--- src/rtl/sum_accumulator_if.sv ---
// Beat/result handshake bundle for sum_accumulator: adder beats in, accumulated frame result out.
interface sum_accumulator_if #(
  parameter int WIDTH     = 4,
  parameter int ACC_WIDTH = 8,
  parameter int BEATS     = 4
);
  localparam int CW = $clog2(BEATS + 1);

  logic [WIDTH-1:0]     i_Sum;
  logic                 i_Cout;
  logic                 i_Valid;
  logic                 o_Ready;
  logic                 i_Clear;
  logic [ACC_WIDTH-1:0] o_Acc;
  logic [CW-1:0]        o_Count;
  logic                 o_Ovf;
  logic                 o_Valid;
  logic                 i_Ready;

  modport slave (
    input  i_Sum, i_Cout, i_Valid, i_Clear, i_Ready,
    output o_Ready, o_Acc, o_Count, o_Ovf, o_Valid
  );

  modport master (
    output i_Sum, i_Cout, i_Valid, i_Clear, i_Ready,
    input  o_Ready, o_Acc, o_Count, o_Ovf, o_Valid
  );
endinterface

--- src/rtl/sum_accumulator.sv ---
// Accumulates BEATS {carry,sum} beats into one result; o_Valid rises the cycle after the last beat and
// holds (o_Ready low) until i_Ready. SUM_ACC_SATURATE_EN clamps on overflow instead of wrapping.
module sum_accumulator #(
  parameter int WIDTH     = 4,
  parameter int ACC_WIDTH = 8,
  parameter int BEATS     = 4
) (
  input  logic           i_Clk,
  input  logic           i_Rst,
  sum_accumulator_if.slave bus
);
  localparam int CW = $clog2(BEATS + 1);
  localparam logic [CW-1:0] BEATS_C = CW'(BEATS);

  typedef enum logic [1:0] {IDLE, ACCUM, DONE} state_t;

  state_t               r_state, w_state_nxt;
  logic [ACC_WIDTH-1:0] r_acc, w_acc_nxt;
  logic [CW-1:0]        r_count, w_count_nxt;
  logic                 r_ovf, w_ovf_nxt;
  logic                 r_valid, w_valid_nxt;
  logic                 r_ready, w_ready_nxt;

  logic [ACC_WIDTH-1:0] w_beat;
  logic [ACC_WIDTH:0]   w_sum;
  logic [CW-1:0]        w_count_inc;
  logic                 w_accept;

  always_comb begin
    w_beat              = '0;
    w_beat[WIDTH:0]     = {bus.i_Cout, bus.i_Sum};
    w_sum               = {1'b0, r_acc} + {1'b0, w_beat};
    w_count_inc         = r_count + CW'(1);
    w_accept            = bus.i_Valid && r_ready;

    w_state_nxt = r_state;
    w_acc_nxt   = r_acc;
    w_count_nxt = r_count;
    w_ovf_nxt   = r_ovf;

    case (r_state)
      IDLE: begin
        if (w_accept) begin
          w_acc_nxt   = w_beat;
          w_count_nxt = CW'(1);
          w_ovf_nxt   = 1'b0;
          w_state_nxt = (BEATS == 1) ? DONE : ACCUM;
        end
      end
      ACCUM: begin
        if (w_accept) begin
          w_count_nxt = w_count_inc;
          w_ovf_nxt   = r_ovf | w_sum[ACC_WIDTH];
`ifdef SUM_ACC_SATURATE_EN
          // once saturated the accumulator stays pinned for the rest of the frame
          w_acc_nxt   = (r_ovf || w_sum[ACC_WIDTH]) ? '1 : w_sum[ACC_WIDTH-1:0];
`else
          w_acc_nxt   = w_sum[ACC_WIDTH-1:0];
`endif
          if (w_count_inc == BEATS_C) w_state_nxt = DONE;
        end
      end
      DONE: begin
        if (bus.i_Ready) begin
          w_state_nxt = IDLE;
          w_acc_nxt   = '0;
          w_count_nxt = '0;
          w_ovf_nxt   = 1'b0;
        end
      end
      default: begin
        w_state_nxt = IDLE;
        w_acc_nxt   = '0;
        w_count_nxt = '0;
        w_ovf_nxt   = 1'b0;
      end
    endcase

    if (bus.i_Clear) begin
      w_state_nxt = IDLE;
      w_acc_nxt   = '0;
      w_count_nxt = '0;
      w_ovf_nxt   = 1'b0;
    end

    // handshake outputs are registered copies of the next state
    w_ready_nxt = (w_state_nxt != DONE);
    w_valid_nxt = (w_state_nxt == DONE);
  end

  always_ff @(posedge i_Clk or posedge i_Rst) begin
    if (i_Rst) begin
      r_state <= IDLE;
      r_acc   <= '0;
      r_count <= '0;
      r_ovf   <= 1'b0;
      r_valid <= 1'b0;
      r_ready <= 1'b1;
    end else begin
      r_state <= w_state_nxt;
      r_acc   <= w_acc_nxt;
      r_count <= w_count_nxt;
      r_ovf   <= w_ovf_nxt;
      r_valid <= w_valid_nxt;
      r_ready <= w_ready_nxt;
    end
  end

  assign bus.o_Acc   = r_acc;
  assign bus.o_Count = r_count;
  assign bus.o_Ovf   = r_ovf;
  assign bus.o_Valid = r_valid;
  assign bus.o_Ready = r_ready;
endmodule

--- src/flat_wrapper.sv ---
// flat-port wrapper written by rule: the top's interface ports become plain ports
module sum_accumulator_flat 
#(
  parameter int WIDTH     = 4,
  parameter int ACC_WIDTH = 8,
  parameter int BEATS     = 4
)
  (i_Clk, i_Rst, bus_i_Sum, bus_i_Cout, bus_i_Valid, bus_i_Clear, bus_i_Ready, bus_o_Ready, bus_o_Acc, bus_o_Count, bus_o_Ovf, bus_o_Valid);
  sum_accumulator_if #(.WIDTH(WIDTH), .ACC_WIDTH(ACC_WIDTH), .BEATS(BEATS)) bus_i ();
  input  logic i_Clk;
  input  logic i_Rst;
  input wire logic [$bits(bus_i.i_Sum)-1:0] bus_i_Sum;
  input wire logic [$bits(bus_i.i_Cout)-1:0] bus_i_Cout;
  input wire logic [$bits(bus_i.i_Valid)-1:0] bus_i_Valid;
  input wire logic [$bits(bus_i.i_Clear)-1:0] bus_i_Clear;
  input wire logic [$bits(bus_i.i_Ready)-1:0] bus_i_Ready;
  output wire logic [$bits(bus_i.o_Ready)-1:0] bus_o_Ready;
  output wire logic [$bits(bus_i.o_Acc)-1:0] bus_o_Acc;
  output wire logic [$bits(bus_i.o_Count)-1:0] bus_o_Count;
  output wire logic [$bits(bus_i.o_Ovf)-1:0] bus_o_Ovf;
  output wire logic [$bits(bus_i.o_Valid)-1:0] bus_o_Valid;
  assign bus_i.i_Sum = bus_i_Sum;
  assign bus_i.i_Cout = bus_i_Cout;
  assign bus_i.i_Valid = bus_i_Valid;
  assign bus_i.i_Clear = bus_i_Clear;
  assign bus_i.i_Ready = bus_i_Ready;
  assign bus_o_Ready = bus_i.o_Ready;
  assign bus_o_Acc = bus_i.o_Acc;
  assign bus_o_Count = bus_i.o_Count;
  assign bus_o_Ovf = bus_i.o_Ovf;
  assign bus_o_Valid = bus_i.o_Valid;
  sum_accumulator #(.WIDTH(WIDTH), .ACC_WIDTH(ACC_WIDTH), .BEATS(BEATS)) u_core (.i_Clk(i_Clk), .i_Rst(i_Rst), .bus(bus_i));
endmodule
--- config.mk ---
export PLATFORM = ihp-sg13g2
export DESIGN_NAME = sum_accumulator_flat
export DESIGN_NICKNAME = d
export VERILOG_FILES = /design/src/rtl/sum_accumulator_if.sv /design/src/rtl/sum_accumulator.sv /design/src/flat_wrapper.sv
export SDC_FILE = /design/constraint.sdc
export NUM_CORES = 1
export LEC_CHECK = 0
export BUFFER_PORTS_ARGS = -buffer_cell sg13g2_buf_2
export CAP_MARGIN = 25
export CORE_UTILIZATION = 45
export DETAILED_ROUTE_END_ITERATION = 16
export PLACE_DENSITY_LB_ADDON = 0.1
export SLEW_MARGIN = 5
export SYNTH_ARGS = -nofsm -noshare
export SYNTH_HDL_FRONTEND = slang
export SYNTH_SLANG_ARGS = --single-unit
--- constraint.sdc ---
create_clock -name i_Clk -period 1.67 [get_ports i_Clk]
set_input_delay 0.0835 -clock i_Clk [delete_from_list [all_inputs] [get_ports i_Clk]]
set_output_delay 0.0835 -clock i_Clk [all_outputs]
set_load 0.01 [all_outputs]
==> results by group, run 1 <==
Outcome
  • Status: completed

Placement
  • Post-DP HPWL: 2800 um
  • Dpl cell area: 1980 sq um
  • Cells after DPL: 146
  • Final GP Congestion: about 0.47
  • Setup WS pre-CTS: 298 ps
  • Port Buffer Count: 23

Yosys
  • Avg Cell Area, Syn: 14.6 sq um
  • Seq/Total Area, Yosys: 41.3%
  • Ys Warns: 1
  • Syn nets: 132
  • Synth unique cells: 27
  • Post-Synthesis Cells: 122
  • Register bit total from synthesis: 15
  • Mapped Area: around 1800 sq um

Timing
  • Slack of the critical path: 289 ps
  • Clk_skew: 16.5 ps
  • Pins Over Slew Limit: 0
  • Slew headroom: 87.3%
  • Hold Slack: 61.7 ps
  • RSZ-0062 raised after global routing: no
  • Endpoints failing hold: 0
  • Final critical-path required period: 1380 ps
  • Period utilisation layout: approximately 83%
  • Max-fanout violation count: 0
  • Final setup fails: 0
  • TNS Setup: 0 ps
  • Worst Tran Pin Value: 319 ps
  • Max Clock Freq: 724 MHz

Worst setup path
  • RR Endpoint: u_core.bus.o_Acc[5]
  • Worst flop-to-flop path startpoint: u_core.r_state[1]
  • Worst endpoint required time: about 1700 ps
  • Max FO, Critical Path: 7
  • Reg2Reg Setup Slack: 290 ps
  • WP data arrival: around 1500 ps
  • R2R cell count: 6
  • Setup CP Type: register to register
  • CP Capture Type: register
  • Startpoint types: register

Clock network
  • Clk pin slew, worst setup/hold paths: 50 ps
  • CTS root buffer: buf_2
  • Post CTS Setup Buffer Count: 0
  • Num CTS Buffers: 5
  • H-Tree Depth: 2
  • Cts hold-fix bufs: 0
  • Clock sink count: 15
  • CTS tree: built
  • Resize count post-CTS: 0
  • Clk Latency, worst-skew pair: around 190 ps
  • CTS Buffer Depth: 2

GRT
  • Initial antenna violation count: 0
  • GR Util Metal4: 0%
  • Largest net degree at the start of global routing: 9
  • Overall routing resource usage: 5.63%
  • Top Usage Layer GRT: Metal2
  • GRT Residual Overflow: 0
  • Vias in the first global route: 933
  • GR Layer Usage Metal3: a little under 9%
  • First-pass GRT wire length: around 5700 um
  • Metal2 Track Usage GR: 14.6%

Die
  • Row cnt: 16
  • Die X: a little under 100 um
  • Die ar.: 9580 sq um
  • Starting Density: a little under half
  • Placeable Area: 3770 sq um
  • Tapcell count: 0
  • Io pins: 24
  • Chip height: 97.9 um

Finish
  • Finished Layout Cells: between 150 and 200
  • Synth-to-layout area growth: 14.1%
  • Nets: about 160
  • Most common cell after layout, fill and taps aside: buf_2
  • Final core utilization: about 54%
  • # fillers: 230
  • Fraction of layout cells with a size suffix above 1: about a fifth
  • Finished Cell Area: 2030 sq um
  • Ant. Diodes: 0
  • Most frequent cells in the layout: buf_2 (28), dfrbpq_1 (15), nand2_1 (14), o21ai_1 (12), inv_1 (11)

Routing
  • Initial DRT Pass Iterations: 4
  • Final ANT Viol Nets: 0
  • Number of vias per cell: between 6 and 7
  • WL per Instance: 23.4 um
  • Final WL: 3560 um
  • 1st-iter DRT viols: 64
  • Vias: around 930
  • # DRC: 0

Power
  • Max VDD drop: just under 5 mV
  • Leakage: 116 nW
  • Total power: 831 uW
  • Power per Cell Area: 409 nW/um^2

Min path
  • Hold Crit Start: bus_i_Clear
  • Hold EP: u_core.bus.o_Ready
  • Hold Crit Class: input port to register
  • Worst hold stages: 2

Job
  • Max cap viols: 0
==> synthesized netlist by cell type <==
library cell | number | area, sq um
a21o_1 | 6 | 76.2
a21oi_1 | 8 | 72.6
a221oi_1 | 1 | 14.5
a22oi_1 | 9 | 97.6
and2_1 | 6 | 54.4
and3_1 | 1 | 12.7
and4_1 | 1 | 14.5
buf_1 | 2 | 14.5
buf_8 | 1 | 23.6
dfrbpq_1 | 15 | 735
inv_1 | 10 | 54.4
mux2_1 | 5 | 90.7
nand2_1 | 14 | 102
nand2b_1 | 4 | 36.3
nand3b_1 | 1 | 12.7
nand4_1 | 3 | 32.7
nor2_1 | 7 | 50.8
nor2_2 | 1 | 10.9
nor2b_1 | 4 | 36.3
nor3_1 | 1 | 9.07
nor3_2 | 1 | 16.3
nor4_1 | 2 | 21.8
o21ai_1 | 12 | 109
or2_1 | 3 | 27.2
or3_1 | 2 | 25.4
xnor2_1 | 1 | 14.5
xor2_1 | 1 | 14.5
==> worst max-delay path: stages (launching register included) <==
cell and delay (ps):
dfrbpq_1 230, nor2_2 140, a22oi_1 210, and3_1 140
a221oi_1 280, xnor2_1 160, and2_1 110
==> routing by layer <==
layer	vias to the layer above	wire [um]
Metal5	-	0
Metal4	0	107
Metal3	17	1500
Metal2	411	1950
Metal1	503	-
==> area by class of cell <==
type                            count  area [sq um]  share of cell area (%)
Clock buffer                        5          45.4                    2.23
Timing Repair Buffer               27           238                    11.7
Sequential cell                    15           735                    36.2
Clock inverter                      1          5.44                   0.268
Multi-Input combinational cell     94           953                    46.9
Inverter                           10          54.4                    2.68
==> registers in the layout, indices dropped and copies added (netlist names) <==
name and flops:
u_core.bus.o_Ovf 1, u_core.bus.o_Ready 1, u_core.bus.o_Acc 8, u_core.bus.o_Count 3, u_core.r_state 2
==> how the worst max path moves through the flow <==
stage	startpoint	to	slack, ps	cells after the start
global placement	u_core.bus.o_Acc[1]	u_core.bus.o_Acc[7]	380	6
finish	u_core.r_state[1]	u_core.bus.o_Acc[5]	290	6
floorplan	u_core.bus.o_Acc[1]	u_core.bus.o_Acc[5]	470	6
CTS	u_core.r_state[1]	u_core.bus.o_Acc[5]	290	6
global route	u_core.bus.o_Acc[1]	u_core.bus.o_Acc[7]	160	6
detailed placement	u_core.r_state[1]	u_core.bus.o_Acc[5]	300	6
==> where the power goes <==
part           switching, mW  internal, mW
clock                 0.0888        0.0611
sequential            0.0184         0.517
combinational         0.0825        0.0638
==> cell families after synthesis <==
family                    after synthesis  synth area share, %
DFF                                    15                 41.3
AOI/OAI and AO/OA                      36                 20.8
xor gates and xnor gates                2                 1.63
muxes                                   5                 5.10
buffers and inverters                  13                 5.20
and+or+nand+nor                        51                 26.0
Note: power is estimated with default switching activity, not from simulation.
==> run 2: changes to the inputs <==
Clock period 1.67 ns to 1.3 ns, I/O delays scaled along.
==> results by group, run 2 (synthesis results as in run 1) <==
Job
  • Max cap viols: 0 (unchanged)

Routing
  • 1st-iter DRT viols: 86 (+34%)
  • Vias: 989 (+6.2%)
  • WL per Instance: 22.0 um (-5.8%)
  • Number of vias per cell: 6.07 (-0.94%)
  • Final ANT Viol Nets: 0 (unchanged)
  • Initial DRT Pass Iterations: 4 (unchanged)
  • Final WL: 3590 um (+1.0%)
  • # DRC: 0 (unchanged)

Placement
  • Setup WS pre-CTS: 34.5 ps (-263 ps)
  • Port Buffer Count: 23 (unchanged)
  • Final GP Congestion: 0.470 (about the same)
  • Post-DP HPWL: 2740 um (-1.9%)
  • Dpl cell area: 2030 sq um (+2.4%)

Finish
  • FF/Latch Area: 738 sq um (+0.49%)
  • Finished Cell Area: 2120 sq um (+4.5%)
  • Nets: 174 (+6.7%)
  • # fillers: 211 (-8.3%)
  • Most frequent cells in the layout: buf_2 (32), nand2_1 (14), dfrbpq_1 (13), o21ai_1 (12)
  • Synth-to-layout area growth: 19.2%
  • Fraction of layout cells with a size suffix above 1: 22.1% (+2.3 points)
  • Area of the multi-input gates: 953 sq um (unchanged)
  • Max FFs per register: 8 (unchanged)
  • Ant. Diodes: 0 (unchanged)
  • Most common cell after layout, fill and taps aside: buf_2

Timing
  • Final critical-path required period: 1210 ps (-166 ps)
  • Max Clock Freq: 823 MHz (+14%)
  • Worst Tran Pin Value: 216 ps (-103 ps)
  • RSZ-0062 raised after global routing: no
  • Endpoints failing hold: 0 (unchanged)
  • Slack of the critical path: 85.3 ps (-204 ps)
  • Hold Slack: 38.5 ps (-23.2 ps)
  • Clk_skew: 18.0 ps (+1.57 ps)
  • Pins Over Slew Limit: 0 (unchanged)
  • TNS Setup: 0 ps (unchanged)
  • Final setup fails: 0 (unchanged)
  • Slew headroom: 91.4% (+4.1 points)
  • Period utilisation layout: 93.4% (+11 points)
  • Max-fanout violation count: 0 (unchanged)

Die
  • Starting Density: 47.2% (unchanged)
  • Placeable Area: 3770 sq um (unchanged)
  • Die X: 97.9 um (unchanged)
  • Die ar.: 9580 sq um (unchanged)
  • Io pins: 24 (unchanged)
  • Row cnt: 16 (unchanged)
  • Tapcell count: 0 (unchanged)
  • Chip height: 97.9 um (unchanged)

Power
  • Max VDD drop: 4.58 mV (-7.5%)
  • Power per Cell Area: 511 nW/um^2 (+25%)
  • Leakage: 114 nW (-1.3%)

Worst setup path
  • Setup CP Type: register to register
  • CP Capture Type: register
  • Max FO, Critical Path: 5 (-2)
  • R2R cell count: 7 (+1)
  • Startpoint types: register
  • WP data arrival: 1290 ps (-160 ps)
  • Worst endpoint required time: 1370 ps (-370 ps)

Clock network
  • Clk Latency, worst-skew pair: 200 ps (about the same)
  • Clock sink count: 15 (unchanged)
  • CTS Buffer Depth: 2 (unchanged)
  • H-Tree Depth: 2 (unchanged)
  • CTS tree: built
  • Clk pin slew, worst setup/hold paths: 70 ps (+20 ps)
  • CTS root buffer: buf_2
  • Num CTS Buffers: 5 (unchanged)
  • Cts hold-fix bufs: 0 (unchanged)

GRT
  • Initial antenna violation count: 0 (unchanged)
  • Largest net degree at the start of global routing: 9 (unchanged)
  • Vias in the first global route: 979 (+4.9%)
  • GRT Residual Overflow: 0 (unchanged)
  • Overall routing resource usage: 5.80% (+0.17 points)
  • First-pass GRT wire length: 5850 um (+2.9%)

Min path
  • Hold Crit Class: input port to register
  • Worst hold stages: 2 (unchanged)

Outcome
  • Status: completed
## run 2: changes by cell type in the layout (fill, tap and decap cells not counted)
| cell | previous run | this run |
|---|---|---|
| dfrbpq_2 | 0 | 2 |
| dfrbpq_1 | 15 | 13 |
| buf_1 | 4 | 11 |
| buf_2 | 28 | 32 |
## run 2: layer usage
metal   wire length (um)  share of wire, %  vias up  global-route usage [%]
Metal1                 -                 -      523                       -
Metal2              1880                52      435                    14.8
Metal3              1570                44       31                    8.94
Metal4               138               3.8        0                   0.210
Metal5                 0                 0        -                       0
## run 2: metrics by stage
stage / util (%) / power [mW] / std cells
after floorplan: - / 0.819 / 122
after CTS: 55.0 / 1.08 / 158
after global routing: 56.2 / 1.14 / 163
final: 56.2 / 1.08 / 163
after detailed placement: 53.7 / 0.893 / 152
after global placement: 53.7 / 0.888 / 152
## run 2: area by class of cell
class                      instances  share of cell area [%]
inverter                          10                    2.57
clock buffer                       5                    2.14
clock inverter                     1                   0.257
sequential                        15                    34.8
multi-input combinational         94                    44.9
timing repair buffer              38                    15.3
## run 2: timing repair
item | 4_1_cts | 5_1_grt
endpoints found under the setup margin | 0 | 7
setup buffers | 0 | 5
resized for setup | 0 | 4
## run 2: path summary, 6_finish.rpt
| check | startpoint | endpoint | slack [ps] |
|---|---|---|---|
| max reg2reg | u_core.bus.o_Acc[1] | u_core.bus.o_Acc[7] | 90 |
| max | u_core.bus.o_Acc[1] | u_core.bus.o_Acc[7] | 90 |
| min | bus_i_Clear | u_core.r_state[1] | 40 |
| min in group asynchronous | i_Rst | u_core.bus.o_Acc[1] | 240 |
| min reg2reg | u_core.bus.o_Count[2] | u_core.bus.o_Count[2] | 320 |
| max in group asynchronous | i_Rst | u_core.bus.o_Count[2] | 830 |
## run 2: report_power, final
| group | switching [mW] | internal (mW) |
|---|---|---|
| logic | 0.111 | 0.0919 |
| registers | 0.0216 | 0.665 |
| clock network | 0.116 | 0.0785 |
## run 2: worst max-delay path, cell delays in order (launching register included)
cell and delay (ps):
dfrbpq_2 220, a22oi_1 90, o21ai_1 150, a21o_1 150, a221oi_1 80, buf_2 110, nor3_2 100, mux2_1 180
==> run 3: changes to the inputs <==
Settings changed: CTS_BUF_LIST from default to sg13g2_buf_4.
==> results by group, run 3 (synthesis results as in run 1) <==
Power
  • Sw frac: 21.8% (-1.2 points)
  • Internal power: 900 uW (+7.8%)
  • Leakage: 115 nW (+0.53%)
  • Sequential Power Share: 59.9% (-3.4 points)
  • Power share of the combinational group: 17.3% (-1.5 points)
  • Switching power: 251 uW (+0.83%)
  • Power per Cell Area: 545 nW/um^2 (+6.7%)
  • Max VDD drop: 5.13 mV (+12%)
  • Clock Power Share: 22.8% (+4.9 points)
  • Total power: 1.15 mW (+6.2%)

GRT
  • Largest net degree at the start of global routing: 9 (unchanged)
  • Initial antenna violation count: 0 (unchanged)
  • First-pass GRT wire length: 5820 um (-0.50%)
  • Vias in the first global route: 972 (-0.72%)
  • GRT Residual Overflow: 0 (unchanged)
  • Overall routing resource usage: 5.81% (+0.011 points)

Worst setup path
  • RR Endpoint: u_core.bus.o_Acc[7]
  • WP data arrival: 1280 ps (about the same)
  • Setup CP Type: register to register
  • Max FO, Critical Path: 6 (+1)
  • Reg2Reg Setup Slack: 90 ps (about the same)
  • Worst endpoint required time: 1370 ps (about the same)
  • Crit path launch: u_core.bus.o_Acc[1]
  • Worst flop-to-flop path startpoint: u_core.bus.o_Acc[1]
  • R2R cell count: 7 (unchanged)
  • Startpoint types: register
  • CP Capture Type: register

Routing
  • Initial DRT Pass Iterations: 4 (unchanged)
  • Number of vias per cell: 6.04 (-0.38%)
  • # DRC: 0 (unchanged)
  • 1st-iter DRT viols: 126 (+47%)
  • Vias: 955 (-3.4%)
  • WL per Instance: 22.4 um (+1.8%)
  • Final ANT Viol Nets: 0 (unchanged)
  • Final WL: 3540 um (-1.4%)

Finish
  • Max FFs per register: 8 (unchanged)
  • FF/Latch Area: 738 sq um (unchanged)
  • # fillers: 212 (+0.47%)
  • Fraction of layout cells with a size suffix above 1: 22.8% (+0.70 points)
  • Most common cell after layout, fill and taps aside: buf_2
  • Most frequent cells in the layout: buf_2 (27), nand2_1 (14), dfrbpq_1 (13), o21ai_1 (12), inv_1 (11)
  • Synth-to-layout area growth: 18.7%
  • Ant. Diodes: 0 (unchanged)
  • Area of the multi-input gates: 953 sq um (unchanged)
  • Nets: 169 (-2.9%)

Placement
  • Final GP Congestion: 0.470 (unchanged)
  • Setup WS pre-CTS: 34.5 ps (unchanged)
  • Post-DP HPWL: 2740 um (unchanged)
  • Port Buffer Count: 23 (unchanged)

Clock network
  • Clk pin slew, worst setup/hold paths: 40 ps (-30 ps)
  • Clock sink count: 15 (unchanged)
  • CTS root buffer: buf_4
  • Clk Latency, worst-skew pair: 190 ps (about the same)
  • CTS tree: built
  • H-Tree Depth: 2 (unchanged)
  • Num CTS Buffers: 5 (unchanged)
  • CTS Buffer Depth: 2 (unchanged)
  • Cts hold-fix bufs: 0 (unchanged)

Min path
  • Hold Crit Class: input port to register
  • Hold Crit Start: bus_i_Clear
  • Hold EP: u_core.r_state[1]
  • Worst hold stages: 2 (unchanged)

Die
  • Chip height: 97.9 um (unchanged)
  • Die X: 97.9 um (unchanged)
  • Placeable Area: 3770 sq um (unchanged)
  • Row cnt: 16 (unchanged)
  • Starting Density: 47.2% (unchanged)
  • Tapcell count: 0 (unchanged)
  • Io pins: 24 (unchanged)
  • Die ar.: 9580 sq um (unchanged)

Timing
  • Pins Over Slew Limit: 0 (unchanged)
  • Slew headroom: 91.4% (about the same)
  • Period utilisation layout: 93.4% (about the same)
  • Slack of the critical path: 86.4 ps (+1.14 ps)
  • Worst Tran Pin Value: 216 ps (-0.551 ps)
  • RSZ-0062 raised after global routing: no
  • Hold Slack: 46.0 ps (+7.54 ps)
  • Final setup fails: 0 (unchanged)
  • Clk_skew: 9.85 ps (-8.19 ps)
  • Max-fanout violation count: 0 (unchanged)
  • Final critical-path required period: 1210 ps (-1.14 ps)
  • Max Clock Freq: 824 MHz (about the same)
  • Endpoints failing hold: 0 (unchanged)
  • TNS Setup: 0 ps (unchanged)

Outcome
  • Status: completed

Job
  • Max cap viols: 0 (unchanged)
## run 3: changes by cell type in the layout (fill, tap and decap cells not counted)
cell,change
buf_1,-5
buf_4,+5
buf_2,-5
## run 3: final cells by class
cell class                      count  area share, %
Sequential cell                    15           35.0
Clock buffer                        5           3.44
Timing Repair Buffer               33           13.7
Clock inverter                      1          0.258
Inverter                           10           2.58
Multi-Input combinational cell     94           45.1
## run 3: layer usage
metal | GRT usage, % | routed length [um] | share of wire, %
Metal2 | 14.9 | 1870 | 53
Metal3 | 8.94 | 1540 | 43
Metal4 | 0.210 | 140 | 4.0
Metal5 | 0 | 0 | 0
## run 3: per-stage QoR
| stage | instances | utilization [%] | cell area (sq um) |
|---|---|---|---|
| after floorplan | 122 | - | 1780 |
| after global placement | 152 | 53.7 | 2030 |
| after detailed placement | 152 | 53.7 | 2030 |
| after CTS | 158 | 55.8 | 2100 |
| after global routing | 158 | 56.0 | 2110 |
| final | 158 | 56.0 | 2110 |
## run 3: timing repair
item	in CTS	in global routing
endpoints found under the setup margin	0	7
setup buffers	0	0
resized for setup	0	4
endpoints found under the hold margin	0	0
## run 3: worst max path at each step
stage                     endpoint  cells past startpoint
3_5_place_dp   u_core.bus.o_Acc[4]                      7
5_1_grt        u_core.bus.o_Acc[7]                      7
2_1_floorplan  u_core.bus.o_Acc[5]                      6
3_3_place_gp   u_core.bus.o_Acc[4]                      7
6_report       u_core.bus.o_Acc[7]                      7
4_1_cts        u_core.bus.o_Acc[4]                      7
## run 3: power by group through the flow
| stage | clock, mW | sequential [mW] | combinational, mW |
|---|---|---|---|
| 5_1_grt | 0.294 | 0.694 | 0.224 |
| 3_5_place_dp | 0 | 0.696 | 0.198 |
| 6_report | 0.263 | 0.690 | 0.199 |
| 2_1_floorplan | 0 | 0.699 | 0.120 |
| 4_1_cts | 0.269 | 0.689 | 0.199 |
| 3_3_place_gp | 0 | 0.694 | 0.193 |
## run 3: worst max-delay path: stages, from the launching register on
cell	delay, ps
dfrbpq_2	210
a22oi_1	100
o21ai_1	160
a21o_1	160
a221oi_1	80
buf_2	110
nor3_2	100
mux2_1	180
